[src/rtl/blk_431c31.sv]
// Keypad lock controller: three-digit BCD code entry with cursor, motor open/close
// sequencing, and an alarm that latches after repeated wrong codes.
module blk_431c31 #(
  parameter logic [11:0] PASSWORD    = 12'h080,
  parameter int          MOVE_CYCLES = 8,
  parameter int          MAX_FAILS   = 3
) (
  input  logic       clk,
  input  logic       rst,
  input  logic       Left,
  input  logic       Right,
  input  logic       Up,
  input  logic       Down,
  input  logic       Enter,
  output logic [3:0] Value0,
  output logic [3:0] Value1,
  output logic [3:0] Value2,
  output logic [2:0] Motor,
  output logic       Lock
);

  // state      | meaning
  // S_LOCKED   | bolt closed, code entry active
  // S_OPENING  | motor driving open for MOVE_CYCLES cycles
  // S_OPEN     | bolt open, waiting for Enter to close
  // S_CLOSING  | motor driving closed for MOVE_CYCLES cycles
  // S_ALARM    | too many wrong codes, exits only through reset
  typedef enum logic [2:0] {
    S_LOCKED  = 3'd0,
    S_OPENING = 3'd1,
    S_OPEN    = 3'd2,
    S_CLOSING = 3'd3,
    S_ALARM   = 3'd4
  } state_t;

  localparam logic [7:0] MOVE_LOAD  = 8'(MOVE_CYCLES - 1);
  localparam logic [2:0] FAIL_LIMIT = 3'(MAX_FAILS);

  state_t      state, state_nxt;
  logic [4:0]  btn, btn_prev, rise;
  logic        act_enter, act_up, act_down, act_right, act_left;
  logic [1:0]  cursor;
  logic [3:0]  digit [3];
  logic [3:0]  sel_digit, digit_inc, digit_dec;
  logic [2:0]  fail_cnt, fail_inc;
  logic [7:0]  timer;
  logic        code_ok, fail_hit, timer_done, load_timer;
  logic [2:0]  motor_nxt;
  logic        lock_nxt;

  assign btn  = {Enter, Up, Down, Right, Left};
  assign rise = btn & ~btn_prev;

  // Only the highest-priority fresh edge acts in a given cycle.
  assign act_enter = rise[4];
  assign act_up    = rise[3] & ~rise[4];
  assign act_down  = rise[2] & ~(|rise[4:3]);
  assign act_right = rise[1] & ~(|rise[4:2]);
  assign act_left  = rise[0] & ~(|rise[4:1]);

  assign code_ok    = ({digit[2], digit[1], digit[0]} == PASSWORD);
  assign fail_inc   = fail_cnt + 3'd1;
  assign fail_hit   = (fail_inc == FAIL_LIMIT);
  assign timer_done = (timer == 8'd0);
  assign load_timer = ((state == S_LOCKED) && (state_nxt == S_OPENING)) ||
                      ((state == S_OPEN)   && (state_nxt == S_CLOSING));

  always_comb begin
    case (cursor)
      2'd1:    sel_digit = digit[1];
      2'd2:    sel_digit = digit[2];
      default: sel_digit = digit[0];
    endcase
  end

  assign digit_inc = (sel_digit >= 4'd9) ? 4'd0 : sel_digit + 4'd1;
  assign digit_dec = (sel_digit == 4'd0) ? 4'd9 : sel_digit - 4'd1;

  always_ff @(posedge clk or negedge rst) begin
    if (!rst) begin
      state    <= S_LOCKED;
      Motor    <= 3'b000;
      Lock     <= 1'b1;
      btn_prev <= 5'd0;
    end else begin
      state    <= state_nxt;
      Motor    <= motor_nxt;
      Lock     <= lock_nxt;
      btn_prev <= btn;
    end
  end

  always_comb begin
    state_nxt = state;
    case (state)
      S_LOCKED:  if (act_enter) state_nxt = code_ok ? S_OPENING : (fail_hit ? S_ALARM : S_LOCKED);
      S_OPENING: if (timer_done) state_nxt = S_OPEN;
      S_OPEN:    if (act_enter) state_nxt = S_CLOSING;
      S_CLOSING: if (timer_done) state_nxt = S_LOCKED;
      S_ALARM:   state_nxt = S_ALARM;
      default:   state_nxt = S_LOCKED;
    endcase
  end

  // Outputs decode the next state so they register together with it.
  always_comb begin
    motor_nxt = 3'b000;
    lock_nxt  = 1'b1;
    case (state_nxt)
      S_OPENING: motor_nxt = 3'b001;
      S_OPEN:    lock_nxt  = 1'b0;
      S_CLOSING: motor_nxt = 3'b010;
      S_ALARM:   motor_nxt = 3'b100;
      default:   ;
    endcase
  end

  always_ff @(posedge clk or negedge rst) begin
    if (!rst) begin
      timer    <= 8'd0;
      cursor   <= 2'd0;
      fail_cnt <= 3'd0;
      for (int i = 0; i < 3; i++) digit[i] <= 4'd0;
    end else begin
      if (load_timer)       timer <= MOVE_LOAD;
      else if (!timer_done) timer <= timer - 8'd1;

      if (state == S_LOCKED) begin
        if (act_enter) begin
          if (code_ok) fail_cnt <= 3'd0;
          else begin
            fail_cnt <= fail_inc;
            for (int i = 0; i < 3; i++) digit[i] <= 4'd0;
          end
        end else if (act_up || act_down) begin
          for (int i = 0; i < 3; i++)
            if (cursor == 2'(i)) digit[i] <= act_up ? digit_inc : digit_dec;
        end else if (act_right) begin
          cursor <= (cursor == 2'd2) ? 2'd0 : cursor + 2'd1;
        end else if (act_left) begin
          cursor <= (cursor == 2'd0) ? 2'd2 : cursor - 2'd1;
        end
      end else if ((state == S_CLOSING) && timer_done) begin
        cursor <= 2'd0;
        for (int i = 0; i < 3; i++) digit[i] <= 4'd0;
      end
    end
  end

  assign Value0 = digit[0];
  assign Value1 = digit[1];
  assign Value2 = digit[2];

endmodule

[config.mk]
export PLATFORM = asap7
export DESIGN_NAME = blk_431c31
export DESIGN_NICKNAME = d
export VERILOG_FILES = /design/src/rtl/blk_431c31.sv
export SDC_FILE = /design/constraint.sdc
export NUM_CORES = 1
export LEC_CHECK = 0
export BUFFER_PORTS_ARGS = -buffer_cell BUFx4_ASAP7_75t_R
export CAP_MARGIN = 20
export CORE_ASPECT_RATIO = 0.8
export CORE_UTILIZATION = 50
export CORNER = WC
export CTS_BUF_LIST = BUFx4_ASAP7_75t_R
export CTS_CLUSTER_SIZE = 25
export DETAILED_ROUTE_END_ITERATION = 12
export PLACE_DENSITY_LB_ADDON = 0.1
export RECOVER_POWER = 100
export SLEW_MARGIN = 20
export SYNTH_ARGS = -nofsm -noshare
export SYNTH_HDL_FRONTEND = slang
export SYNTH_SLANG_ARGS = --single-unit
[constraint.sdc]
# times in ps, capacitances in fF
create_clock -name clk -period 700 [get_ports clk]
set_input_delay 70 -clock clk [delete_from_list [all_inputs] [get_ports clk]]
set_output_delay 70 -clock clk [all_outputs]
set_load 10 [all_outputs]
[asap7_excerpts/config.mk]
# From asap7/config.mk (excerpt)
# The design's config.mk overrides what is set with ?=.
export DONT_USE_CELLS          = *x1p*_ASAP7* *xp*_ASAP7*
export DONT_USE_CELLS          += SDF* ICG*
export MIN_ROUTING_LAYER       ?= M2
export MIN_CLK_ROUTING_LAYER   ?= M4
export MAX_ROUTING_LAYER       ?= M7
[asap7_excerpts/tech.lef]
# From asap7/lef/asap7_tech_1x_201209.lef (excerpt)
LAYER M2
  TYPE ROUTING ;
  DIRECTION HORIZONTAL ;
  WIDTH 0.018 ;
  PITCH 0.045 0.036 ;
END M2
LAYER M3
  TYPE ROUTING ;
  DIRECTION VERTICAL ;
  PITCH 0.036 ;
  WIDTH 0.018 ;
END M3
LAYER M4
  TYPE ROUTING ;
  DIRECTION HORIZONTAL ;
  PITCH 0.048 ;
  WIDTH 0.024 ;
END M4
LAYER M5
  TYPE ROUTING ;
  DIRECTION VERTICAL ;
  PITCH 0.048 ;
  WIDTH 0.024 ;
END M5
LAYER M6
  TYPE ROUTING ;
  DIRECTION HORIZONTAL ;
  PITCH 0.064 ;
  WIDTH 0.032 ;
END M6
LAYER M7
  TYPE ROUTING ;
  DIRECTION VERTICAL ;
  PITCH 0.064 ;
  WIDTH 0.032 ;
  TYPE ROUTING ;
  DIRECTION VERTICAL ;
END M7
# From asap7/lef/asap7sc7p5t_28_R_1x_220121a.lef (excerpt)
SITE asap7sc7p5t
  CLASS CORE ;
  SIZE 0.054 BY 0.270 ;
END asap7sc7p5t
[asap7_excerpts/setRC.tcl]
# From asap7/setRC.tcl (excerpt)
# kohm/um and fF/um, for estimates until the routed wires are extracted.
set_layer_rc -layer M2 -resistance 4.62311E-02 -capacitance 1.84542E-01
set_layer_rc -layer M3 -resistance 3.63251E-02 -capacitance 1.53955E-01
set_layer_rc -layer M4 -resistance 2.03083E-02 -capacitance 1.89434E-01
set_layer_rc -layer M5 -resistance 1.93005E-02 -capacitance 1.71593E-01
set_layer_rc -layer M6 -resistance 1.18619E-02 -capacitance 1.76146E-01
set_layer_rc -layer M7 -resistance 1.25311E-02 -capacitance 1.47030E-01
set_wire_rc -signal -resistance 3.23151E-02 -capacitance 1.73323E-01
set_wire_rc -clock -resistance 5.13971E-02 -capacitance 1.44549E-01
[asap7_excerpts/cells.lib]
/* Excerpt of the cell library that the flow read, with its values unchanged. Cells: for some kinds
   of gate, the type with the most instances after synthesis (run 1). It also covers part of the
   worst setup path after synthesis (run 1). Delay tables are given for some arcs of that path, cut
   to the rows and columns near its slews and loads. Where several tables fit an arc's edges, the
   slowest sets its delay; tables that set no delay on this path are left out. The other tables are
   samples, cut to their first index points. All files have the units and conditions of the first.
   Other cells, attributes and tables are omitted. */
/* asap7/lib/NLDM/asap7sc7p5t_AO_RVT_SS_nldm_211120.lib.gz */
library (asap7sc7p5t_AO_RVT_SS_nldm_211120) {
  delay_model : table_lookup;
  capacitive_load_unit (1,ff);
  leakage_power_unit : "1pW";
  time_unit : "1ps";
  voltage_unit : "1V";
  nom_temperature : 100;
  nom_voltage : 0.63;
  operating_conditions (PVT_0P63V_100C) {
    process : 1;
    temperature : 100;
    voltage : 0.63;
  }
  lu_table_template (delay_template_7x7_x1) {
    variable_1 : input_net_transition;
    variable_2 : total_output_net_capacitance;
  }
  cell (AO21x1_ASAP7_75t_R) {
    area : 0.08748;
    leakage_power () {
      value : 1595.57;
    }
    pin (Y) {
      direction : output;
      function : "(A1 * A2) + (B)";
    }
    pin (A1) {
      direction : input;
      capacitance : 0.514506;
    }
    pin (A2) {
      direction : input;
      capacitance : 0.528252;
    }
    pin (B) {
      direction : input;
      capacitance : 0.529141;
    }
  }
  cell (AOI211x1_ASAP7_75t_R) {
    area : 0.17496;
    pin (Y) {
      direction : output;
      function : "(!A1 * !B * !C) + (!A2 * !B * !C)";
      timing () {
        related_pin : "A1";
        timing_sense : negative_unate;
        timing_type : combinational;
        cell_fall (delay_template_7x7_x1) {
          index_1 ("80, 160");
          index_2 ("2.88, 5.76");
          values ( \
            "59.1194, 84.3061", \
            "76.7004, 105.448" \
          );
        }
      }
    }
    pin (A1) {
      direction : input;
      capacitance : 0.760731;
    }
    pin (A2) {
      direction : input;
      capacitance : 0.842862;
    }
    pin (B) {
      direction : input;
      capacitance : 0.820116;
    }
    pin (C) {
      direction : input;
      capacitance : 0.904409;
    }
  }
}
/* asap7/lib/NLDM/asap7sc7p5t_INVBUF_RVT_SS_nldm_220122.lib.gz */
library (asap7sc7p5t_INVBUF_RVT_SS_nldm_211120) {
  lu_table_template (delay_template_7x7_x1) {
    variable_1 : input_net_transition;
    variable_2 : total_output_net_capacitance;
  }
  cell (INVx1_ASAP7_75t_R) {
    area : 0.04374;
    leakage_power () {
      value : 707.158;
    }
    pin (Y) {
      direction : output;
      function : "!A";
      timing () {
        related_pin : "A";
        timing_sense : negative_unate;
        timing_type : combinational;
        cell_rise (delay_template_7x7_x1) {
          index_1 ("40, 80, 160");
          index_2 ("5.76, 11.52, 23.04");
          values ( \
            "55.3468, 92.0173, 165.379", \
            "70.5385, 107.323, 180.453", \
            "96.2208, 137.845, 211.234" \
          );
        }
      }
    }
    pin (A) {
      direction : input;
      capacitance : 0.578766;
    }
  }
}
/* asap7/lib/NLDM/asap7sc7p5t_OA_RVT_SS_nldm_211120.lib.gz */
library (asap7sc7p5t_OA_RVT_SS_nldm_211120) {
  lu_table_template (delay_template_7x7_x1) {
    variable_1 : input_net_transition;
    variable_2 : total_output_net_capacitance;
  }
  cell (OA211x2_ASAP7_75t_R) {
    area : 0.11664;
    pin (Y) {
      direction : output;
      function : "(A1 * B * C) + (A2 * B * C)";
      timing () {
        related_pin : "B";
        timing_sense : positive_unate;
        timing_type : combinational;
        when : "(A1 * A2 * C)";
        cell_fall (delay_template_7x7_x1) {
          index_1 ("10, 20");
          index_2 ("1.44, 2.88, 5.76");
          values ( \
            "54.3689, 60.5942, 70.3764", \
            "57.5715, 63.7942, 73.5612" \
          );
        }
      }
    }
    pin (A1) {
      direction : input;
      capacitance : 0.452518;
    }
    pin (A2) {
      direction : input;
      capacitance : 0.481403;
    }
    pin (B) {
      direction : input;
      capacitance : 0.364942;
    }
    pin (C) {
      direction : input;
      capacitance : 0.375156;
    }
  }
}
/* asap7/lib/NLDM/asap7sc7p5t_SEQ_RVT_SS_nldm_220123.lib */
library (asap7sc7p5t_SEQ_RVT_SS_nldm_220123) {
  power_lut_template (passive_power_template_7x1) {
    variable_1 : input_transition_time;
  }
  cell (DFFASRHQNx1_ASAP7_75t_R) {
    area : 0.37908;
    leakage_power () {
      value : 4004.39;
    }
    pin (QN) {
      direction : output;
      function : "IQN";
    }
    pin (CLK) {
      direction : input;
      capacitance : 0.433982;
      internal_power () {
        when : "(!D * !RESETN * !SETN * !QN)";
        rise_power (passive_power_template_7x1) {
          index_1 ("5, 10, 20");
          values ( \
            "0.212268, 0.210696, 0.208206" \
          );
        }
      }
    }
    pin (D) {
      direction : input;
      capacitance : 0.527811;
    }
    pin (RESETN) {
      direction : input;
      capacitance : 0.704025;
    }
    pin (SETN) {
      direction : input;
      capacitance : 1.02641;
    }
    ff (IQN,IQNN) {
      clear : "!SETN";
      clocked_on : "CLK";
      next_state : "!D";
      preset : "!RESETN";
    }
  }
}
/* asap7/lib/NLDM/asap7sc7p5t_SIMPLE_RVT_SS_nldm_211120.lib.gz */
library (asap7sc7p5t_SIMPLE_RVT_SS_nldm_211120) {
  lu_table_template (delay_template_7x7_x1) {
    variable_1 : input_net_transition;
    variable_2 : total_output_net_capacitance;
  }
  cell (NAND2x1_ASAP7_75t_R) {
    area : 0.08748;
    leakage_power () {
      value : 1019.9;
    }
    pin (Y) {
      direction : output;
      function : "(!A) + (!B)";
    }
    pin (A) {
      direction : input;
      capacitance : 0.924899;
    }
    pin (B) {
      direction : input;
      capacitance : 0.924444;
    }
  }
  cell (NOR2x1_ASAP7_75t_R) {
    area : 0.08748;
    leakage_power () {
      value : 1352.53;
    }
    pin (Y) {
      direction : output;
      function : "(!A * !B)";
    }
    pin (A) {
      direction : input;
      capacitance : 0.940205;
    }
    pin (B) {
      direction : input;
      capacitance : 0.955654;
    }
  }
  cell (OR4x1_ASAP7_75t_R) {
    area : 0.10206;
    pin (Y) {
      direction : output;
      function : "(A) + (B) + (C) + (D)";
      timing () {
        related_pin : "C";
        timing_sense : positive_unate;
        timing_type : combinational;
        cell_fall (delay_template_7x7_x1) {
          index_1 ("80, 160");
          index_2 ("0.72, 1.44");
          values ( \
            "68.5641, 74.97", \
            "77.4539, 84.1589" \
          );
        }
      }
    }
    pin (A) {
      direction : input;
      capacitance : 0.553988;
    }
    pin (B) {
      direction : input;
      capacitance : 0.50988;
    }
    pin (C) {
      direction : input;
      capacitance : 0.505853;
    }
    pin (D) {
      direction : input;
      capacitance : 0.524946;
    }
  }
}
; Use of the excerpt's cells after synthesis (run 1)
[synth_cell_usage]
columns = lib_cell, count, total_area_um2
row1 = DFFASRHQNx1, 36, 13.647
row2 = INVx1, 27, 1.181
row3 = NAND2x1, 19, 1.662
row4 = AO21x1, 16, 1.400
row5 = NOR2x1, 16, 1.400
row6 = OA211x2, 6, 0.700
row7 = OR4x1, 3, 0.306
row8 = AOI211x1, 2, 0.350
row9 = other types (27), 104, 11.329
row10 = all cells, 229, 31.974

; Worst setup path after synthesis (run 1), arc by arc
; OpenSTA, ideal clock, no wires.
[synth_path_start]
path_type = reg-to-reg
launch_clock_arrival_ps = 0.0
[synth_arcs]
columns = lib_cell, pins, edge_in_out, input_transition_ps, load_fF, arc_delay_ps, out_arrival_ps
row1 = DFFASRHQNx1, CLK->QN, rise->fall, 0.0, 2.07, 94.1, 94.1
row2 = INVx1, A->Y, fall->rise, 51.5, 10.76, 91.6, 185.6
row3 = AOI211x1, A1->Y, rise->fall, 157.4, 5.60, 103.1, 288.8
row4 = OR4x1, C->Y, fall->fall, 135.2, 0.51, 72.7, 361.5
row5 = AO21x1, A1->Y, fall->fall, 23.2, 0.36, 32.6, 394.1
row6 = OA211x2, B->Y, fall->fall, 13.1, 2.95, 61.8, 456.0
row7 = OAI22x1, B2->Y, fall->rise, 32.2, 0.53, 24.3, 480.2
[synth_path_end]
t_arrival_ps = 480.2
required_time_ps = 660.3
path_slack_ps = 180.1

==> results of run 1 <==
-- power by group --
part           internal (uW)  switching [uW]  total [uW]
combinational           70.4            91.7         162
clock                   11.4            16.6        28.0
sequential              60.9            17.9        78.8
-- through the flow --
| stage | total power, uW | hold slack (ps) | area (um2) | cells | utilization |
|---|---|---|---|---|---|
| after floorplan | 225 | 27.2 | 33.5 | 264 | - |
| after global placement | 246 | 89.9 | 36.7 | 331 | 0.586 |
| after detailed placement | 246 | 89.8 | 36.7 | 331 | 0.586 |
| after CTS | 274 | 0.491 | 37.6 | 342 | 0.601 |
| after global routing | 279 | 1.90 | 37.0 | 343 | 0.591 |
| final | 269 | 5.10 | 37.0 | 343 | 0.591 |
-- cells by family after synthesis --
| kind of cell | count (synthesis) | share of synthesized area |
|---|---|---|
| compound gates | 50 | 0.174 |
| xor+xnor | 7 | 0.0351 |
| buf+inv | 37 | 0.0616 |
| flops | 36 | 0.427 |
| other cells | 1 | 0.00137 |
| simple gates | 98 | 0.301 |
-- state kept, by name, indices dropped and copies added, names as in the netlist --
register,cells
timer,8
btn_prev,5
Value0,4
Value1,4
Value2,4
fail_cnt,3
state,3
Motor,2
cursor,2
Lock,1
-- routing by layer --
layer	up-vias	track usage	wire length [um]
M2	1264	0.192	265
M5	0	0.0174	13
M7	-	0	0
M4	19	0.0199	43
M1	860	-	-
M6	0	0	0
M3	108	0.120	251
-- placed cells by master (no fill, tap or decap), types with 2 or more instances in the layout --
master,synthesis,layout
DFFASRHQNx1,36,36
TIEHIx1,1,36
INVx1,27,28
BUFx2,4,21
NAND2x1,19,19
NOR2x1,16,17
AO21x1,16,16
AND3x1,14,14
AND2x2,12,12
BUFx4,0,11
OR2x2,9,9
AND4x1,7,7
OAI21x1,7,7
OR3x1,6,6
OA21x2,6,6
XNOR2x2,6,6
OA211x2,6,6
AO32x1,4,4
OR4x1,3,3
OAI22x1,3,3
AND5x1,1,2
NAND3x1,2,2
AOI21x1,2,2
AOI211x1,2,2
AO22x1,2,2
INVx2,2,2
NOR2x2,3,2
OR2x4,2,2
-- area by class of cell --
type,instances,area (um2),area share
clock inverters,3,0.219,0.00591
tie cells,36,1.57,0.0426
flip-flops and latches,36,13.6,0.369
well taps,52,1.52,0.0410
repair buffers,27,2.14,0.0580
multi-input cells,155,16.1,0.435
clock buffers,5,0.510,0.0138
inverters,29,1.28,0.0347
-- cell usage after synthesis (all sizes together) --
cell type   n
OR3         6
OR4         4
NAND2      19
OA21        6
NOR2       19
AND3       14
TIEHI       1
OA22        1
OAI21       7
BUF         8
AO21       16
DFFASRHQN  36
AND2       13
AND4        7
INV        29
OR2        11
AO32        4
AND5        3
NAND3       2
XOR2        1
XNOR2       6
AOI211      2
AO22        2
AOI21       2
OA211       6
AOI22       1
OAI22       3
-- worst max-delay path by stage --
stage,depth (start not counted),end,from
2_1_floorplan,6,Value0[2],Value0[0]
3_3_place_gp,7,Value2[2],cursor[1]
3_5_place_dp,7,Value2[2],cursor[1]
4_1_cts,7,Value0[2],cursor[1]
5_1_grt,7,Value1[2],cursor[1]
6_report,7,Value1[1],timer[1]
-- worst register-to-register path, stage by stage, from the launching register on --
cell,delay [ps]
DFFASRHQNx1,112
AND5x1,96
AND5x2,72
NOR2x1,18
OR4x2,88
NOR2x1,70
AND2x4,49
AO32x1,37
-- what timing repair did --
| action | 4_1_cts | 5_1_grt |
|---|---|---|
| hold buffers | 3 | 1 |
| resized for setup | 0 | 0 |
| endpoints found under the hold margin | 3 | 1 |
==> results.yml, run 1 <==
drt:
  drt-total-wl_um: 572
  drc_errors: 0
  wire_per_inst_um: 1.67
  routed-via-count: 2251
  first_iter_violations: 41
  avgViaCountPerCell: 6.56
  drt_pass1_iterations: 4
  final_antenna_net_count: 0
sta:
  finalSetupViolCount: 0
  final.setup.tns_ps: 0
  slew_viol_final: 0
  setup_ws_ps: 130
  max_slew_margin: 0.212
  min_period_ps: 570
  fin_crit_sh: 0.815
  hold_violations: 0
  max_freq_ghz: 1.75
  worstMarginPinSlew_ps: 252
  skew_ps: 6.20
  rsz0062_at_grt: "false"
floorplanning:
  die_x_um: 10.9
  ios: 23
  core_um2: 62.5
  die_h_um: 9.15
  rows: 26
  start_util: 0.511
  dieArea_um2: 100
placement:
  dpl.hpwl_um: 435
  gp_congestion: 0.534
  pre_cts_slack_ps: 137
  io_buffer_count: 22
clock_tree:
  cts_buffers: 5
  htree_levels: 2
  cts_tree: "built"
  clkLatencyLatePin_ps: 80
  cts_max_path_buffers: 2
  cts.sinks: 36
  postCtsSetupRepairBufs: 0
  cts_root_buf: "BUFx4"
  clkTransAtPathRegs_ps: 36
synth:
  ys_ff_latch: 36
  synthTopCellsByArea: "DFFASRHQNx1, NAND2x1, AO21x1, NOR2x1, AND3x1"
  ys_seq_area_frac: 0.427
  yosysWarnings: 1
  synth_cells: 229
  synth_area_um2: 32.0
  synth_top_area_cell: "DFFASRHQNx1"
  yosysUniqueCellTypes: 35
  syn_area_per_cell_um2: 0.140
  synth.top_cell.area_share: 0.427
critical_path:
  cpMostUsedCell: "NOR2x1"
  slowest_stage: "DFFASRHQNx1"
  rr_worst_depth: 7
  worst-path-max-fanout: 7
  path_buf_inv: 0
  end_kind: "flop"
  cp_top_family: "simple AND/OR/NAND/NOR gates"
  cp.required_ps: 753
  crit_chain: "AND5x1, AND5x2, NOR2x1, OR4x2, NOR2x1, AND2x4, AO32x1"
  rrSetupSlack_ps: 130
  crit_type: "reg -> reg"
  r2r_start: "timer[1]"
  timing.rr.end: "Value1[1]"
  max_stage_delay_ps: 112
  worstPathArrival_ps: 623
  worst_setup_path_start_kind: "flop"
pwr:
  irDropWorstVdd_v: 0.00152
  power_density_nw_per_um2: 7280
  p_leak_uw: 0.355
finish:
  drive_gt1_frac: 0.289
  final_nets: 297
  n_fill_cell: 365
  antenna_cells: 0
  syn_to_final_growth_pct: 15.6
grt:
  gr-total-overflow: 0
  grt_max_degree: 37
  grt_usage: 0.0711
  grt_pass1_wl_um: 922
  grt_pass1_vias: 1929
hold_path:
  hold_path.class: "in -> reg"
  holdCritStartpoint: "Enter"
  hold_end: "btn_prev[4]"
  hold_path_depth: 1
run:
  maxCapViolations: 0
run_status:
  outcome: "completed"
Note: power is estimated with default switching activity, not from simulation.
==> run 2: changes to the inputs <==
==> constraint.sdc (replaced) <==
# times in ps, capacitances in fF
create_clock -name clk -period 490 [get_ports clk]
set_input_delay 49 -clock clk [delete_from_list [all_inputs] [get_ports clk]]
set_output_delay 49 -clock clk [all_outputs]
set_load 10 [all_outputs]
==> run 2 against run 1 <==
Compared with the run above: the run now ends with setup timing unresolved; total power is 60% higher; setup slack worse by 130 ps; critical path depth rose by 2; non-clock buffer count is 44 higher; combinational power is 78% higher; utilization is 6.3 points higher; clock skew down 0.27 ps; hold slack improved by 2.2 ps; count of clock-buffer cells in the layout stayed put; flip-flop and latch count unchanged; maximum frequency rose by 16%; critical endpoint is now Value1[2]; largest cell class unchanged; highest routed layer unchanged.
==> results.yml, run 2 (synthesis results as in run 1) <==
hold_path:
  hold_path.class: "in -> reg"
  holdCritStartpoint: "Down"
  hold_end: "btn_prev[2]"
  hold_path_depth: 2
clock_tree:
  cts_root_buf: "BUFx4"
  cts.sinks: 36
  clkTransAtPathRegs_ps: 31
  cts_max_path_buffers: 2
  cts_buffers: 5
  clkLatencyLatePin_ps: 79
  cts_tree: "built"
  htree_levels: 2
critical_path:
  crit_start: "cursor[0]"
  crit_chain: "BUFx3, BUFx3, NAND2x1, OA211x2, OR2x2, OR4x1, AO21x1, OA211x2, OAI22x1"
  slowest_stage: "DFFASRHQNx1"
  rrSetupSlack_ps: -2
  crit_type: "reg -> reg"
  cp.required_ps: 536
  worst_setup_path_start_kind: "flop"
  r2r_start: "cursor[0]"
  end_kind: "flop"
  max_stage_delay_ps: 100
  worst-path-max-fanout: 4
  timing.rr.end: "Value1[2]"
  worstPathArrival_ps: 537
  rr_worst_depth: 9
sta:
  fin_crit_sh: 1.00
  hold_ws_ps: 7.32
  max_freq_ghz: 2.03
  rsz0062_at_grt: "true"
  finalSetupViolCount: 1
  final.setup.tns_ps: -1.84
  setup_ws_ps: -1.84
  max_slew_margin: 0.232
  min_period_ps: 492
  slew_viol_final: 0
  hold_violations: 0
  skew_ps: 5.94
  worstMarginPinSlew_ps: 246
floorplanning:
  core_um2: 62.5
  die_h_um: 9.15
  start_util: 0.511
  rows: 26
  dieArea_um2: 100
  die_x_um: 10.9
  ios: 23
run:
  maxCapViolations: 0
run_status:
  outcome: "finished with violations"
  violations: "setup timing"
finish:
  final_cell_mix: "BUFx2, DFFASRHQNx1, TIEHIx1"
  final_nets: 341
  largest_register_ff_count: 8
  regMostFlops: "timer"
  reg.largest.list: "timer (8), btn_prev (5)"
  instances_no_fill: 386
  drive_gt1_frac: 0.422
  postLayoutCellArea_um2: 40.9
  syn_to_final_growth_pct: 28.0
  final_common_cell: "BUFx2"
  antenna_cells: 0
drt:
  wire_per_inst_um: 1.63
  final_antenna_net_count: 0
  drc_errors: 0
  avgViaCountPerCell: 6.48
  first_iter_violations: 50
  routed-via-count: 2502
  drt_pass1_iterations: 3
  drt-total-wl_um: 629
  m4_length_um: 65
  dr_wl_m3_um: 271
  drt-m2-wl_um: 279
grt:
  grt_usage: 0.0804
  grt_pass1_vias: 2199
  grt_max_degree: 37
  grt_use_m2: 0.215
  top_usage_layer: "M2"
  use_m4: 0.0207
  grt_pass1_wl_um: 1040
  gr-total-overflow: 0
  grt_use_m3: 0.140
placement:
  io_buffer_count: 22
  gp_congestion: 0.549
  pre_cts_slack_ps: -23.2
  dpl.hpwl_um: 488
  dp.cells: 366
  place_area_um2: 39.6
pwr:
  p_leak_uw: 0.431
  combPwrFrac: 0.669
  irDropWorstVdd_v: 0.00335
  seqPwrFrac: 0.246
  switching_share: 0.450
  power_density_nw_per_um2: 10500
  cellInternalPower_uw: 236
  p_sw_uw: 194
  p_clk_frac: 0.085
[run 2: changes by cell type in the layout (fill, tap and decap cells not counted), moves of 2 or more]
| cell | delta |
|---|---|
| BUFx2 | +33 |
| BUFx3 | +9 |
| BUFx6f | +3 |
| INVx1 | -9 |
| INVx2 | +10 |
| NAND2x1 | -2 |
| NAND2x2 | +2 |
| NOR2x1 | -2 |
| NOR2x2 | +2 |
[run 2: layout make-up]
type	instances	area (um2)
inverter	29	1.41
multi-input combinational	155	16.5
sequential	36	13.6
fill	353	21.6
clock inverter	2	0.117
clock buffer	5	0.510
timing repair buffer	71	5.67
tap	52	1.52
tie	36	1.57
[run 2: critical path: cells and delay by family (launching register included)]
| kind | cells | cell delay (ps) |
|---|---|---|
| simple gates | 3 | 108 |
| buf+inv | 2 | 71 |
| flops | 1 | 100 |
| compound gates | 4 | 180 |
[run 2: per-stage QoR]
step	utilization	total power, uW
final	0.655	430
after CTS	0.656	430
after floorplan	-	325
after global routing	0.655	447
after global placement	0.633	383
after detailed placement	0.633	386
[run 2: power groups by stage]
| stage | registers [uW] | logic (uW) | clock network [uW] |
|---|---|---|---|
| after floorplan | 108 | 217 | 0 |
| after global routing | 108 | 300 | 39.2 |
| after global placement | 107 | 276 | 0 |
| after detailed placement | 108 | 278 | 0 |
| final | 106 | 288 | 36.6 |
| after CTS | 106 | 287 | 37.5 |
[run 2: repair_timing]
item / in CTS / in global routing
cloned: 0 / 1
hold endpoints to repair: 40 / 0
setup endpoints to repair: 6 / 8
hold buffers: 6 / 0
setup buffers: 5 / 2
resized for setup: 1 / 5
pin swaps: 8 / 8
[run 2: how the worst max path moves through the flow]
stage	to	slack, ps	cells past startpoint
final	Value1[2]	-2	9
after detailed placement	Value2[2]	-23	8
after CTS	Value0[3]	2	9
after global routing	Value0[3]	-15	10
after global placement	Value2[2]	-7	8
after floorplan	Value1[1]	-3	9
[run 2: routing by layer]
| layer | up-vias | share of wire |
|---|---|---|
| M1 | 947 | - |
| M2 | 1372 | 0.44 |
| M3 | 166 | 0.43 |
| M4 | 17 | 0.10 |
| M5 | 0 | 0.021 |
| M6 | 0 | 0 |
| M7 | - | 0 |
==> run 3: changes to the inputs <==
--- a/config.mk
+++ b/config.mk
@@ -14,7 +14,6 @@
 export CTS_CLUSTER_SIZE = 25
 export DETAILED_ROUTE_END_ITERATION = 12
 export PLACE_DENSITY_LB_ADDON = 0.1
-export RECOVER_POWER = 100
 export SLEW_MARGIN = 20
 export SYNTH_ARGS = -nofsm -noshare
 export SYNTH_HDL_FRONTEND = slang
==> run 3 against run 2 <==
Compared with the run above: the run still ends with setup timing unresolved; combinational power up 2%; non-clock buffer count unchanged; clock skew shrank 0.14 ps; via count decreased by 1.3%; setup slack better by 0.99 ps; final area grew 1.2%; sequential share of layout area shrank 0.41 points; cell count unchanged; hold slack about the same; flip-flop and latch count did not move; global-route usage unchanged; critical path depth unchanged.
==> results.yml, run 3 (synthesis results as in run 1) <==
clock_tree:
  htree_levels: 2
  cts_buffers: 5
  clkTransAtPathRegs_ps: 31
  cts_tree: "built"
  cts.sinks: 36
  cts_root_buf: "BUFx4"
  cts_max_path_buffers: 2
  clkLatencyLatePin_ps: 79
critical_path:
  end_kind: "flop"
  worst_setup_path_start_kind: "flop"
  cp.required_ps: 536
  cp_top_family: "compound AO/OA/AOI/OAI gates"
  slowest_stage: "DFFASRHQNx1"
  max_stage_delay_ps: 100
  worst-path-max-fanout: 4
  path_buf_inv: 2
  crit_type: "reg -> reg"
  crit_chain: "BUFx3, BUFx3, NAND2x1, OA211x2, OR2x2, OR4x1, AO21x1, OA211x2, OAI22x1"
  worstPathArrival_ps: 537
sta:
  max_freq_ghz: 2.04
  slew_viol_final: 0
  max_slew_margin: 0.577
  setup_ws_ps: -0.859
  fin_crit_sh: 1.00
  final.setup.tns_ps: -0.859
  hold_violations: 0
  min_period_ps: 491
  rsz0062_at_grt: "true"
  skew_ps: 5.79
  finalSetupViolCount: 1
  worstMarginPinSlew_ps: 135
  hold_ws_ps: 7.34
hold_path:
  hold_path.class: "in -> reg"
drt:
  drt-total-wl_um: 628
  wire_per_inst_um: 1.63
  avgViaCountPerCell: 6.40
  drt_pass1_iterations: 4
  final_antenna_net_count: 0
  drc_errors: 0
  first_iter_violations: 76
  routed-via-count: 2469
floorplanning:
  ios: 23
  dieArea_um2: 100
  die_h_um: 9.15
  rows: 26
  start_util: 0.511
  die_x_um: 10.9
  core_um2: 62.5
pwr:
  power_density_nw_per_um2: 10500
  irDropWorstVdd_v: 0.00348
  p_leak_uw: 0.456
  power_uw: 436
grt:
  grt_pass1_vias: 2199
  grt_max_degree: 37
  gr-total-overflow: 0
  grt_usage: 0.0804
  grt_pass1_wl_um: 1040
finish:
  antenna_cells: 0
  largest_register_ff_count: 8
  final_common_cell: "BUFx2"
  drive_gt1_frac: 0.425
  final_nets: 341
  syn_to_final_growth_pct: 29.6
  final_cell_mix: "BUFx2, DFFASRHQNx1, TIEHIx1"
  instances_no_fill: 386
  reg.largest.list: "timer (8), btn_prev (5)"
  regMostFlops: "timer"
placement:
  gp_congestion: 0.549
  dpl.hpwl_um: 488
  io_buffer_count: 22
  dp.cells: 366
run_status:
  outcome: "finished with violations"
  violations: "setup timing"
run:
  maxCapViolations: 0
run 3: area by class of cell:
type | count | area (um2)
well taps | 52 | 1.52
clock inverters | 2 | 0.117
tie cells | 36 | 1.57
repair buffers | 71 | 6.17
clock buffers | 5 | 0.510
fillers | 344 | 21.1
multi-input cells | 155 | 16.5
flip-flops and latches | 36 | 13.6
inverters | 29 | 1.41
run 3: where the power goes:
group | total [uW] | leakage, uW | internal (uW) | switching, uW
combinational | 293 | 0.367 | 139 | 154
sequential | 106 | 0.0794 | 87.0 | 18.7
clock | 36.5 | 0.00967 | 15.3 | 21.3
run 3: stage by stage:
stage / utilization / worst slack (ps) / instance area, um2
6_report: 0.663 / -0.859 / 41.5
5_1_grt: 0.663 / -14.7 / 41.5
4_1_cts: 0.656 / 1.99 / 41.1
3_5_place_dp: 0.633 / -23.2 / 39.6
3_3_place_gp: 0.633 / -6.76 / 39.6
2_1_floorplan: - / -3.29 / 33.8
run 3: metal layers:
metal	global-route usage	vias to the layer above	wire length, um
M1	-	947	-
M2	0.215	1349	283
M3	0.140	156	270
M4	0.0207	17	61
M5	0.0199	0	13
M6	0	0	0
M7	0	-	0
run 3: what timing repair did:
item,4_1_cts,5_1_grt
setup buffers,5,2
endpoints found under the hold margin,40,0
hold buffers,6,0
gates resized for setup,1,5
endpoints found under the setup margin,6,8
gates cloned,0,1
pin swaps,8,8
run 3: final timing paths:
kind                       startpoint           to  slack, ps  cells past startpoint
max                         cursor[0]    Value1[2]       -0.9                      9
min                              Down  btn_prev[2]          7                      2
max reg2reg                 cursor[0]    Value1[2]       -0.9                      9
min reg2reg                 Value1[2]    Value1[2]         95                      1
max in group asynchronous         rst         Lock        409                      2
min in group asynchronous         rst     timer[2]         13                      2
